`src/rtl/threshold_pkg.sv`:
```
// Shared encodings for the threshold engine: output modes, controller states and
// the supported read-latency range.
package threshold_pkg;

  typedef enum logic [1:0] {
    MODE_BINARY     = 2'd0,
    MODE_BINARY_INV = 2'd1,
    MODE_TRUNC      = 2'd2,
    MODE_TOZERO     = 2'd3
  } mode_t;

  typedef enum logic [1:0] {
    ST_IDLE  = 2'd0,
    ST_RUN   = 2'd1,
    ST_DRAIN = 2'd2
  } state_t;

  localparam int READ_LATENCY_MIN = 1;
  localparam int READ_LATENCY_MAX = 4;

  // Out-of-range latencies are pinned to the nearest supported depth.
  function automatic int bound_latency(input int lat);
    if (lat < READ_LATENCY_MIN) return READ_LATENCY_MIN;
    if (lat > READ_LATENCY_MAX) return READ_LATENCY_MAX;
    return lat;
  endfunction

endpackage

```
`src/rtl/threshold_pixel_op.sv`:
```
// Per-pixel datapath: offset threshold with clamping, strict compare, mode select,
// and the registered result / write-enable stage.
module threshold_pixel_op
  import threshold_pkg::*;
#(
  parameter int DATA_BITS = 8
) (
  input  logic                        clock,
  input  logic                        reset,
  input  logic                        valid,
  input  mode_t                       mode,
  input  logic signed [DATA_BITS:0]   offset,
  input  logic        [DATA_BITS-1:0] pixel,
  input  logic        [DATA_BITS-1:0] threshold,
  output logic        [DATA_BITS-1:0] result,
  output logic                        wren
);

  localparam logic [DATA_BITS-1:0] MAXVAL = '1;

  logic signed [DATA_BITS+1:0] t_wide;
  logic        [DATA_BITS-1:0] t_eff;
  logic        [DATA_BITS-1:0] result_next;
  logic                        hit;

  // Two extra bits keep threshold - offset exact over the full signed offset range.
  always_comb begin
    t_wide = $signed({2'b00, threshold}) - $signed({offset[DATA_BITS], offset});
    if (t_wide[DATA_BITS+1]) begin
      t_eff = '0;
    end else if (t_wide[DATA_BITS]) begin
      t_eff = MAXVAL;
    end else begin
      t_eff = t_wide[DATA_BITS-1:0];
    end
    hit = (pixel > t_eff);
  end

  always_comb begin
    result_next = '0;
    case (mode)
      MODE_BINARY:     result_next = hit ? MAXVAL : '0;
      MODE_BINARY_INV: result_next = hit ? '0 : MAXVAL;
      MODE_TRUNC:      result_next = hit ? t_eff : pixel;
      MODE_TOZERO:     result_next = hit ? pixel : '0;
      default:         result_next = '0;
    endcase
  end

  always_ff @(posedge clock or posedge reset) begin
    if (reset) begin
      result <= '0;
      wren   <= 1'b0;
    end else begin
      wren <= valid;
      if (valid) begin
        result <= result_next;
      end
    end
  end

endmodule

```
`src/rtl/threshold_engine.sv`:
```
// Raster-scan threshold engine: walks every pixel once per pass, reads image and local
// threshold at the same address, and writes the thresholded result back in order.
module threshold_engine
  import threshold_pkg::*;
#(
  parameter int WIDTH_BITS   = 7,
  parameter int HEIGHT_BITS  = 7,
  parameter int DATA_BITS    = 8,
  parameter int READ_LATENCY = 1
) (
  input  logic                        clock,
  input  logic                        reset,
  input  logic                        iStart,
  input  logic        [1:0]           iMode,
  input  logic signed [DATA_BITS:0]   iOffset,
  output logic        [WIDTH_BITS-1:0]  oImageCol,
  output logic        [HEIGHT_BITS-1:0] oImageRow,
  input  logic        [DATA_BITS-1:0] iImageData,
  output logic        [WIDTH_BITS-1:0]  oThresholdCol,
  output logic        [HEIGHT_BITS-1:0] oThresholdRow,
  input  logic        [DATA_BITS-1:0] iThresholdData,
  output logic        [WIDTH_BITS-1:0]  oResultCol,
  output logic        [HEIGHT_BITS-1:0] oResultRow,
  output logic        [DATA_BITS-1:0] oResultData,
  output logic                        oResultWren,
  output logic                        oBusy,
  output logic                        finished
);

  localparam int POS_BITS = WIDTH_BITS + HEIGHT_BITS;
  localparam int LAT      = bound_latency(READ_LATENCY);
  localparam logic [POS_BITS-1:0] LAST_POS = '1;

  state_t                     state_reg;
  logic [POS_BITS-1:0]        pos_reg;
  mode_t                      mode_reg;
  logic signed [DATA_BITS:0]  offset_reg;
  logic                       busy_reg;
  logic                       finished_reg;

  logic [LAT-1:0]             pipe_valid;
  logic [POS_BITS-1:0]        pipe_addr [LAT];
  logic [POS_BITS-1:0]        result_addr_reg;

  logic                       issue;
  logic                       pipe_pending;
  logic                       wren_int;

  assign issue        = (state_reg == ST_RUN);
  assign pipe_pending = |pipe_valid;

  // The final write is the one that leaves nothing behind it in the delay line.
  always_ff @(posedge clock or posedge reset) begin
    if (reset) begin
      state_reg    <= ST_IDLE;
      pos_reg      <= '0;
      mode_reg     <= MODE_BINARY;
      offset_reg   <= '0;
      busy_reg     <= 1'b0;
      finished_reg <= 1'b0;
    end else begin
      case (state_reg)
        ST_IDLE: begin
          if (iStart) begin
            state_reg    <= ST_RUN;
            pos_reg      <= '0;
            mode_reg     <= mode_t'(iMode);
            offset_reg   <= iOffset;
            busy_reg     <= 1'b1;
            finished_reg <= 1'b0;
          end
        end
        ST_RUN: begin
          if (pos_reg == LAST_POS) begin
            state_reg <= ST_DRAIN;
          end else begin
            pos_reg <= pos_reg + POS_BITS'(1);
          end
        end
        ST_DRAIN: begin
          if (wren_int && !pipe_pending) begin
            state_reg    <= ST_IDLE;
            busy_reg     <= 1'b0;
            finished_reg <= 1'b1;
          end
        end
        default: state_reg <= ST_IDLE;
      endcase
    end
  end

  // Address delay line; its last stage lines up with the returning read data.
  always_ff @(posedge clock or posedge reset) begin
    if (reset) begin
      pipe_valid      <= '0;
      result_addr_reg <= '0;
      for (int i = 0; i < LAT; i++) begin
        pipe_addr[i] <= '0;
      end
    end else begin
      pipe_valid[0] <= issue;
      pipe_addr[0]  <= pos_reg;
      for (int i = 1; i < LAT; i++) begin
        pipe_valid[i] <= pipe_valid[i-1];
        pipe_addr[i]  <= pipe_addr[i-1];
      end
      if (pipe_valid[LAT-1]) begin
        result_addr_reg <= pipe_addr[LAT-1];
      end
    end
  end

  threshold_pixel_op #(
    .DATA_BITS(DATA_BITS)
  ) u_pixel_op (
    .clock     (clock),
    .reset     (reset),
    .valid     (pipe_valid[LAT-1]),
    .mode      (mode_reg),
    .offset    (offset_reg),
    .pixel     (iImageData),
    .threshold (iThresholdData),
    .result    (oResultData),
    .wren      (wren_int)
  );

  assign oImageCol     = pos_reg[WIDTH_BITS-1:0];
  assign oImageRow     = pos_reg[POS_BITS-1:WIDTH_BITS];
  assign oThresholdCol = pos_reg[WIDTH_BITS-1:0];
  assign oThresholdRow = pos_reg[POS_BITS-1:WIDTH_BITS];
  assign oResultCol    = result_addr_reg[WIDTH_BITS-1:0];
  assign oResultRow    = result_addr_reg[POS_BITS-1:WIDTH_BITS];
  assign oResultWren   = wren_int;
  assign oBusy         = busy_reg;
  assign finished      = finished_reg;

endmodule
```
`config.mk`:
```
export PLATFORM = ihp-sg13g2
export DESIGN_NAME = threshold_engine
export DESIGN_NICKNAME = d
export VERILOG_FILES = /design/src/rtl/threshold_pkg.sv /design/src/rtl/threshold_pixel_op.sv /design/src/rtl/threshold_engine.sv
export SDC_FILE = /design/constraint.sdc
export NUM_CORES = 1
export LEC_CHECK = 0
export ABC_AREA = 1
export BUFFER_PORTS_ARGS = -buffer_cell sg13g2_buf_2
export CORE_MARGIN = 30
export CORE_UTILIZATION = 40
export CTS_BUF_LIST = sg13g2_buf_16
export DETAILED_ROUTE_END_ITERATION = 6
export SYNTH_ARGS = -nofsm -noshare
export SYNTH_HDL_FRONTEND = slang
export SYNTH_HIERARCHICAL = 1
export SYNTH_SLANG_ARGS = --single-unit
```
`constraint.sdc`:
```
create_clock -name clock -period 2.7 [get_ports clock]
set_input_delay 0.135 -clock clock [delete_from_list [all_inputs] [get_ports clock]]
set_output_delay 0.135 -clock clock [all_outputs]
set_load 0.02 [all_outputs]
```
==> summary.md, run 1 <==
| Metric | Value |
|---|---|
| Synth area leader | dfrbpq_1 |
| Internal power | 0.00337 W |
| Ant. Diodes | 0 |
| H-Tree Depth | 4 |
| Core area | 15600 um2 |
| GRT Residual Overflow | 0 |
| Die Span Y | 185 um |
| Worst vdd ir | 0.0118 V |
| Worst-Skew Late Latency | 0.21 ns |
| TAP cells | 0 |
| Crit path largest cell delay | 0.23 ns |
| Synth top area share | 52.5% |
| CP Capture Type | flop |
| Part of the power in registers | 40.1% |
| Clock Skew | 0.00874 ns |
| Fmax | 0.422 GHz |
| Final instance area | 7770 um2 |
| Num rows | 33 |
| RSZ-0062 raised after global routing | no |
| Die footprint | 34200 um2 |
| Cts bufs inserted | 17 |
| Min Tclk post-route | 2.37 ns |
| Cell count after synthesis | 375 |
| Failing checks | max-fanout violations |
| Via count | 2653 |
| Final hold viol count | 0 |
| Pwr Total | 0.00477 W |
| DR pass1 iterations | 4 |
| Worst Path Arrival | 2.46 ns |
| Routed len/inst | 25.7 um |
| Critical Path Slowest Stage Cell | nand3_1 |
| Register bit count reported by yosys | 67 |
| Worst Path Buf+Inv | 2 |
| Area delta synth->final | 24.2% |
| Slew margin rel. | 84.8% |
| Post CTS Setup Buffer Count | 0 |
| Critical path type | reg -> reg |
| Longest Clk Path Bufs | 2 |
| # fillers | 900 |
| Max-cap violations | 0 |
| CTS tree | built |
| Avg Cell Area, Syn | 16.7 um2 |
| Setup TNS | 0 ns |
| Max-fanout violation count | 1 |
| I/O Pins | 83 |
| Initial antenna violation count | 0 |
| Initial DRC Count | 103 |
| Hold_ws | 0.116 ns |
| Largest cells by area after synthesis | dfrbpq_1, mux2_1, nand2_1 |
| Syn nets | 405 |
| Outcome | finished, violations left |
| Layout cell share with drive strength beyond 1 | 27.2% |
| Worst-Margin Slew | 0.380 ns |
| Logic pwr share | 33.0% |
| Hold_buf cts | 0 |
| WP data required | 2.79 ns |
| Clock-pin transition on the worst setup and hold timing paths | 0.02 ns |
| Synth cell types | 25 |
| CP Launch Type | flop |
| Post-cts gate resize count | 0 |
| Dpl cell area | 6930 um2 |
| Initial core utilization | 40.2% |
| Gpl congestion | 0.527 |
| Crit-path most repeated cell | nand2_2 |
| Max-slew violations | 0 |
| GRT Overall Usage | 5.03% |
| Psw | 0.00140 W |
| Critical-path maximum fanout | 8 |
| Synth Cell Area | 6250 um2 |
| Width of the die | 185 um |
| Root Driver | buf_16 |
| IO Port Bufs | 82 |
| Hpwl dp | 10.1 mm |
| Routed Antenna Nets | 0 |
| Seq/Total Area, Yosys | 52.5% |
| Clock network fraction of total power | 26.9% |
| First-pass GRT wire length | 19.1 mm |
| Setup violations, final | 0 |
| Hold crit path type | in -> reg |
| CP delay by family, top | simple AND/OR/NAND/NOR gates |
| Vias in the first global route | 2783 |
| Cell Pwr Density | 614 nW/um2 |
| FF-to-FF setup slack | 0.33 ns |
| CTS sink count | 67 |
| NumNets Final | 504 |
| Remaining DRCs | 0 |
| Switching fraction of total power | 29.4% |
| Vias per Instance | 5.47 |
| Post-Route WL | 12.5 mm |
| Fin crit share | 87.8% |
| Synth warn | 4 |
| Leak | 542 nW |
| Largest net degree at the start of global routing | 17 |
==> final timing paths <==
kind,from,endpoint,cells after the start
setup / recovery,offset_reg[0],u_pixel_op/result[7],25
hold / removal,iOffset[5],offset_reg[5],2
setup reg to reg,offset_reg[0],u_pixel_op/result[7],25
hold reg to reg,pos_reg[13],pipe_addr[13],0
max in group asynchronous,reset,pipe_addr[3],5
min in group asynchronous,reset,u_pixel_op/wren,2
==> layout by cell type (no fill, tap or decap) <==
master and count:
a21oi_2 2, a21o_1 2, mux2_1 25, buf_1 21
nor2_2 3, nand2b_1 20, buf_16 17, inv_2 2
xnor2_1 7, nand4_1 16, and2_1 2, nand2_1 59
nor3_2 3, nand2_2 22, a21oi_1 7, nor2b_1 15
dfrbpq_1 67, nand2b_2 1, o21ai_1 7, nand3_1 35
buf_2 82, xor2_1 6, nor2_1 21, nor3_1 1
inv_1 42
==> worst register-to-register path, delay by kind of cell, from the launching register on <==
family                 cells  stage delay [ns]
AOI/OAI and AO/OA          2             0.16
and+or+nand+nor           21             1.70
buffers and inverters      2             0.20
DFF                        1             0.20
==> stage by stage <==
step | setup slack (ns) | cells | utilization, %
6_report | 0.329 | 485 | 49.9
5_1_grt | 0.0652 | 485 | 49.9
4_1_cts | 0.329 | 485 | 49.9
3_5_place_dp | 0.345 | 455 | 44.5
3_3_place_gp | 0.424 | 455 | 44.5
2_1_floorplan | 0.707 | 375 | -
==> power by group through the flow <==
stage | sequential (W) | combinational [W] | clock (W)
final | 0.00191 | 0.00157 | 0.00128
after detailed placement | 0.00193 | 0.00159 | 0
after floorplan | 0.00198 | 0.00115 | 0
after CTS | 0.00192 | 0.00160 | 0.00131
after global routing | 0.00195 | 0.00175 | 0.00135
after global placement | 0.00192 | 0.00156 | 0
==> kinds of logic after synthesis <==
| logic type | synth area share, % |
|---|---|
| AND/OR/NAND/NOR | 28.0 |
| XOR/XNOR | 3.02 |
| multiplexers | 7.25 |
| flip-flops | 52.5 |
| buffers and inverters | 6.32 |
| AO/OA/AOI/OAI | 2.90 |
==> layer usage <==
layer	track usage [%]	routed length, um	vias up
Metal1	-	-	1473
Metal2	12.7	6770	1133
Metal3	7.92	5410	47
Metal4	0	284	0
Metal5	0	0	-
==> cell usage after synthesis, drive strengths merged <==
cell and number:
nand3 35, buf 23, nor2b 15, nand2 81, dfrbpq 67, a21oi 9, nor3 4, xor2 6
inv 31, xnor2 7, and2 2, nor2 24, a21o 2, mux2 25, nand2b 21, nand4 16
o21ai 7
==> area by class of cell <==
| cell class | count | area, um2 | share of cell area (%) |
|---|---|---|---|
| Sequential cell | 67 | 3280 | 42.2 |
| Inverter | 31 | 172 | 2.22 |
| Timing Repair Buffer | 103 | 896 | 11.5 |
| Multi-Input combinational cell | 254 | 2580 | 33.2 |
| Clock buffer | 17 | 771 | 9.93 |
| Clock inverter | 13 | 70.8 | 0.911 |
No activity file was read; power rests on OpenSTA's default activity.
==> run 2: changes to the inputs <==
==> constraint.sdc (replaced) <==
create_clock -name clock -period 2.7 [get_ports clock]
set_input_delay 0.405 -clock clock [delete_from_list [all_inputs] [get_ports clock]]
set_output_delay 0.405 -clock clock [all_outputs]
set_load 0.02 [all_outputs]
==> summary.md, run 2 (synthesis gave the netlist of run 1 again) <==
| Metric | Value |
|---|---|
| Outcome | finished, violations left (unchanged) |
| Failing checks | max-fanout violations (unchanged) |
| Hold_buf cts | 0 (unchanged) |
| Crit-path most repeated cell | nand2_2 (unchanged) |
| Vias in the first global route | 2888 (was 2783) |
| Metal4 routed WL | 136 um (was 284 um) |
| Cts bufs inserted | 17 (unchanged) |
| Clock-pin transition on the worst setup and hold timing paths | 0.02 ns (about the same) |
| CP Launch Type | primary input (was flop) |
| CP delay by family, top | simple AND/OR/NAND/NOR gates (unchanged) |
| Most common cell after layout, fill and taps aside | buf_2 (unchanged) |
| Cell Pwr Density | 616 nW/um2 (was 614 nW/um2) |
| Max-cap violations | 0 (unchanged) |
| Post CTS Setup Buffer Count | 0 (unchanged) |
| Hpwl dp | 10.1 mm (about the same) |
| Min Tclk post-route | 2.36 ns (was 2.37 ns) |
| Wl on Metal2 | 6.81 mm (was 6.77 mm) |
| GRT Overall Usage | 5.02% (was 5.03%) |
| TAP cells | 0 (unchanged) |
| Setup violations, final | 0 (unchanged) |
| Worst-Skew Late Latency | 0.21 ns (about the same) |
| Root Driver | buf_16 (unchanged) |
| Initial core utilization | 40.2% (unchanged) |
| Fmax | 0.424 GHz (was 0.422 GHz) |
| Die Span Y | 185 um (unchanged) |
| Width of the die | 185 um (unchanged) |
| Metal3 wire length | 5.50 mm (was 5.41 mm) |
| Die footprint | 34200 um2 (unchanged) |
| H-Tree Depth | 4 (unchanged) |
| DR pass1 iterations | 6 (was 4) |
| Gpl congestion | 0.526 (was 0.527) |
| Setup TNS | 0 ns (unchanged) |
| Final hold viol count | 0 (unchanged) |
| Fin crit share | 87.4% (was 87.8%) |
| IO Port Bufs | 82 (unchanged) |
| Clock Skew | 0.00293 ns (was 0.00874 ns) |
| Crit path launch | iThresholdData[0] (was offset_reg[0]) |
| NumNets Final | 504 (unchanged) |
| WP data required | 2.79 ns (about the same) |
| Routed len/inst | 25.7 um (about the same) |
| Vias per Instance | 5.64 (was 5.47) |
| Ant. Diodes | 0 (unchanged) |
| Via count | 2735 (was 2653) |
| Largest net degree at the start of global routing | 17 (unchanged) |
| Hold_ws | 0.239 ns (was 0.116 ns) |
| Post-Layout Cell Count | 485 (unchanged) |
| Initial antenna violation count | 0 (unchanged) |
| CP Capture Type | flop (unchanged) |
| Slew margin rel. | 84.3% (was 84.8%) |
| Max-fanout violation count | 1 (unchanged) |
| Most frequent cells in the layout | buf_2, dfrbpq_1, nand2_1 (unchanged) |
| Critical path type | in -> reg (was reg -> reg) |
| Critical Path Slowest Stage Cell | nand3_1 (unchanged) |
| Routed Antenna Nets | 0 (unchanged) |
| Post-Route WL | 12.4 mm (was 12.5 mm) |
| Hold crit path type | reg -> reg (was in -> reg) |
| Leak | 541 nW (was 542 nW) |
| Num rows | 33 (unchanged) |
| Max-slew violations | 0 (unchanged) |
| GRT Residual Overflow | 0 (unchanged) |
| Core area | 15600 um2 (unchanged) |
| Remaining DRCs | 0 (unchanged) |
| Placed Cells | 455 (unchanged) |
| I/O Pins | 83 (unchanged) |
| Crit-path cells | buf_2, nor2_2, o21ai_1, nand2_1, nand2_2, nand2_2, nand2_2, nand2_2, nand2_2, nand2_2, nand2_2, nand2_2, nand3_1, nand2_2, buf_1, nand3_1, nand2_1, nor2_2, and2_1, nand3_1, nand3_1, nand3_1, and2_1, a21oi_2 |
| Hold path startpoint | pos_reg[13] (was iOffset[5]) |
| Worst R2R Start | offset_reg[0] (unchanged) |
| Critical-path maximum fanout | 8 (unchanged) |
| Worst-Margin Slew | 0.395 ns (was 0.380 ns) |
| Area delta synth->final | 24.2% (unchanged) |
| CTS sink count | 67 (unchanged) |
| Layout cell share with drive strength beyond 1 | 27.2% (unchanged) |
| Pwr Total | 0.00479 W (was 0.00477 W) |
| CTS tree | built (unchanged) |
| Post-cts gate resize count | 0 (unchanged) |
| Crit path largest cell delay | 0.23 ns (about the same) |
| Worst Path Buf+Inv | 2 (unchanged) |
| First-pass GRT wire length | 19.3 mm (was 19.1 mm) |
| Worst Path Arrival | 2.45 ns (was 2.46 ns) |
| Longest Clk Path Bufs | 2 (unchanged) |
| RSZ-0062 raised after global routing | no (unchanged) |
| Worst vdd ir | 0.00849 V (was 0.0118 V) |
| Initial DRC Count | 109 (was 103) |
## run 2: cell counts in the layout (fill, tap and decap cells not counted)
Identical to the previous run, type by type.
## run 2: stage by stage
| step | setup slack (ns) | cell area, um2 | util, % |
|---|---|---|---|
| 2_1_floorplan | 0.520 | 6250 | - |
| 3_3_place_gp | 0.253 | 6930 | 44.5 |
| 3_5_place_dp | 0.155 | 6930 | 44.5 |
| 4_1_cts | 0.373 | 7770 | 49.9 |
| 5_1_grt | 0.142 | 7770 | 49.9 |
| 6_report | 0.340 | 7770 | 49.9 |
## run 2: path summary, 6_finish.rpt
check	slack, ns	cells after the start	endpoint
max	0.34	24	u_pixel_op/result[7]
min	0.24	0	pipe_addr[13]
max reg2reg	0.36	26	u_pixel_op/result[7]
min reg2reg	0.24	0	pipe_addr[13]
max in group asynchronous	1.64	4	pos_reg[0]
min in group asynchronous	0.41	2	u_pixel_op/wren
## run 2: per-layer routing
layer / track usage [%] / share of wire [%]
Metal5: 0 / 0
Metal4: 0 / 1.1
Metal3: 8.12 / 44
Metal2: 12.4 / 55
## run 2: layout make-up
cell class / count / area, um2
sequential: 67 / 3280
clock buffer: 17 / 771
timing repair buffer: 103 / 896
inverter: 31 / 172
fill: 917 / 7800
multi-input combinational: 254 / 2580
clock inverter: 13 / 70.8
## run 2: where the power goes
| part | internal, W | switching (W) |
|---|---|---|
| sequential | 0.00178 | 0.000134 |
| combinational | 0.000664 | 0.000926 |
| clock | 0.000921 | 0.000358 |
==> run 3: changes to the inputs <==
--- a/config.mk
+++ b/config.mk
@@ -7,7 +7,7 @@
 export LEC_CHECK = 0
 export ABC_AREA = 1
 export BUFFER_PORTS_ARGS = -buffer_cell sg13g2_buf_2
-export CORE_MARGIN = 30
+export CORE_MARGIN = 20
 export CORE_UTILIZATION = 40
 export CTS_BUF_LIST = sg13g2_buf_16
 export DETAILED_ROUTE_END_ITERATION = 6
==> summary.md, run 3 (synthesis gave the netlist of run 1 again) <==
| Metric | Value |
|---|---|
| Clock Skew | 0.00370 ns (was 0.00293 ns) |
| Psw | 0.00139 W (was 0.00142 W) |
| Worst vdd ir | 0.0101 V (was 0.00849 V) |
| Setup violations, final | 0 (unchanged) |
| Metal4 usage | 0% (unchanged) |
| Critical-path maximum fanout | 7 (was 8) |
| CTS sink count | 67 (unchanged) |
| First-pass GRT wire length | 18.1 mm (was 19.3 mm) |
| Initial antenna violation count | 0 (unchanged) |
| DR pass1 iterations | 4 (was 6) |
| Metal3 wire length | 4.85 mm (was 5.50 mm) |
| GRT Residual Overflow | 0 (unchanged) |
| Area delta synth->final | 24.1% (was 24.2%) |
| IO Port Bufs | 82 (unchanged) |
| CTS tree | built (unchanged) |
| Final hold viol count | 0 (unchanged) |
| Hold crit path type | reg -> reg (unchanged) |
| Post-cts gate resize count | 0 (unchanged) |
| CP Capture Type | flop (unchanged) |
| Most frequent cells in the layout | buf_2, dfrbpq_1, nand2_1 (unchanged) |
| Max-fanout violation count | 1 (unchanged) |
| GRT Overall Usage | 5.98% (was 5.02%) |
| Slew margin rel. | 84.6% (was 84.3%) |
| Fin crit share | 89.1% (was 87.4%) |
| Post CTS Setup Buffer Count | 0 (unchanged) |
| Via count | 2690 (was 2735) |
| Outcome | finished, violations left (unchanged) |
| Fmax | 0.416 GHz (was 0.424 GHz) |
| Clock-pin transition on the worst setup and hold timing paths | 0.02 ns (about the same) |
| Part of the power in registers | 40.4% (was 40.0%) |
| Die Span Y | 165 um (was 185 um) |
| Root Driver | buf_16 (unchanged) |
| Initial DRC Count | 124 (was 109) |
| Post-Route WL | 11.5 mm (was 12.4 mm) |
| RSZ-0062 raised after global routing | no (unchanged) |
| Final instance area | 7760 um2 (was 7770 um2) |
| CP Launch Type | primary input (unchanged) |
| TAP cells | 0 (unchanged) |
| Failing checks | max-fanout violations (unchanged) |
| NumNets Final | 503 (was 504) |
| Max-cap violations | 0 (unchanged) |
| Routed len/inst | 23.8 um (was 25.7 um) |
| I/O Pins | 83 (unchanged) |
| Die footprint | 27200 um2 (was 34200 um2) |
| Min Tclk post-route | 2.40 ns (was 2.36 ns) |
| Internal power | 0.00337 W (about the same) |
| Worst-Margin Slew | 0.386 ns (was 0.395 ns) |
| Metal3 Use GR | 9.20% (was 8.12%) |
| Hold Path Depth | 0 (unchanged) |
| Width of the die | 165 um (was 185 um) |
| Worst Path Arrival | 2.49 ns (was 2.45 ns) |
| Cell Pwr Density | 613 nW/um2 (was 616 nW/um2) |
| Initial core utilization | 41.4% (was 40.2%) |
| Largest net degree at the start of global routing | 17 (unchanged) |
| Critical path type | in -> reg (unchanged) |
| Remaining DRCs | 0 (unchanged) |
| Cts bufs inserted | 17 (unchanged) |
| Vias in the first global route | 2740 (was 2888) |
| Wl on Metal2 | 6.40 mm (was 6.81 mm) |
| Top Usage Layer GRT | Metal2 (unchanged) |
| Most common cell after layout, fill and taps aside | buf_2 (unchanged) |
| Vias per Instance | 5.56 (was 5.64) |
| Logic pwr share | 32.8% (was 33.2%) |
| Metal4 routed WL | 241 um (was 136 um) |
| Switching fraction of total power | 29.2% (was 29.6%) |
| Layout cell share with drive strength beyond 1 | 27.5% (was 27.2%) |
| Leak | 513 nW (was 541 nW) |
| Worst R2R Path Depth | 25 (was 26) |
| Ant. Diodes | 0 (unchanged) |
| WP data required | 2.79 ns (about the same) |
| Longest Clk Path Bufs | 2 (unchanged) |
| Clock network fraction of total power | 26.8% (was 26.7%) |
| Max-slew violations | 0 (unchanged) |
| Hpwl dp | 9.14 mm (was 10.1 mm) |
| Metal2 Resource Use GR | 15.4% (was 12.4%) |
| Num rows | 32 (was 33) |
| Setup TNS | 0 ns (unchanged) |
| Worst-Skew Late Latency | 0.21 ns (about the same) |
| Routed Antenna Nets | 0 (unchanged) |
| Dpl cell area | 6920 um2 (was 6930 um2) |
| Core area | 15100 um2 (was 15600 um2) |
| H-Tree Depth | 4 (unchanged) |
| Gpl congestion | 0.540 (was 0.526) |
| Hold_buf cts | 0 (unchanged) |
## run 3: cell types whose count changed in the layout (fill, tap and decap cells not counted)
cell,delta
buf_2,+1
buf_1,-2
## run 3: routing by layer
metal | vias to the layer above | share of wire [%]
Metal4 | 3 | 2.1
Metal5 | - | 0.14
Metal2 | 1161 | 56
Metal1 | 1471 | -
Metal3 | 55 | 42
## run 3: worst paths after layout
kind | start | to | slack (ns)
worst max register to register | offset_reg[0] | u_pixel_op/result[7] | 0.33
worst max-delay path | iThresholdData[0] | u_pixel_op/result[7] | 0.30
max in group asynchronous | reset | pos_reg[7] | 1.47
worst min register to register | pos_reg[9] | pipe_addr[9] | 0.24
worst min-delay path | pos_reg[9] | pipe_addr[9] | 0.24
min in group asynchronous | reset | u_pixel_op/wren | 0.41
## run 3: per-stage QoR
step           util, %  hold WS [ns]  setup slack, ns  total power (W)  std cells
6_report          51.4         0.241            0.295          0.00476        484
5_1_grt           51.4         0.249            0.115          0.00503        484
4_1_cts           51.4         0.235            0.331          0.00480        484
3_5_place_dp      45.9         0.229            0.101          0.00350        454
3_3_place_gp      45.9         0.228            0.239          0.00347        454
2_1_floorplan        -         0.208            0.520          0.00313        375
## run 3: cell type report
cell class	count	area, um2
Timing Repair Buffer	102	891
Inverter	31	172
Fill cell	870	7330
Sequential cell	67	3280
Clock buffer	17	771
Clock inverter	13	70.8
Multi-Input combinational cell	254	2580
## run 3: power by group through the flow
stage	registers (W)	logic (W)	clock network, W
3_3_place_gp	0.00193	0.00154	0
5_1_grt	0.00196	0.00174	0.00133
3_5_place_dp	0.00194	0.00157	0
2_1_floorplan	0.00198	0.00115	0
6_report	0.00192	0.00156	0.00128
4_1_cts	0.00193	0.00158	0.00129
## run 3: critical path, stage by stage
cell and delay [ns]:
buf_2 0.07, nor2_2 0.07, o21ai_1 0.10, nand2_1 0.06, nand2_2 0.06, nand2_2 0.04, nand2_2 0.06, nand2_2 0.04
nand2_2 0.06, nand2_2 0.04, nand2_2 0.06, nand2_2 0.04, nand3_1 0.08, nand2_2 0.09, buf_2 0.12, nand2_1 0.09
nand2b_1 0.07, nand2_2 0.06, nor2_2 0.06, and2_1 0.09, nand3_1 0.15, nand3_1 0.15, nand3_1 0.23, and2_1 0.14
a21oi_2 0.05
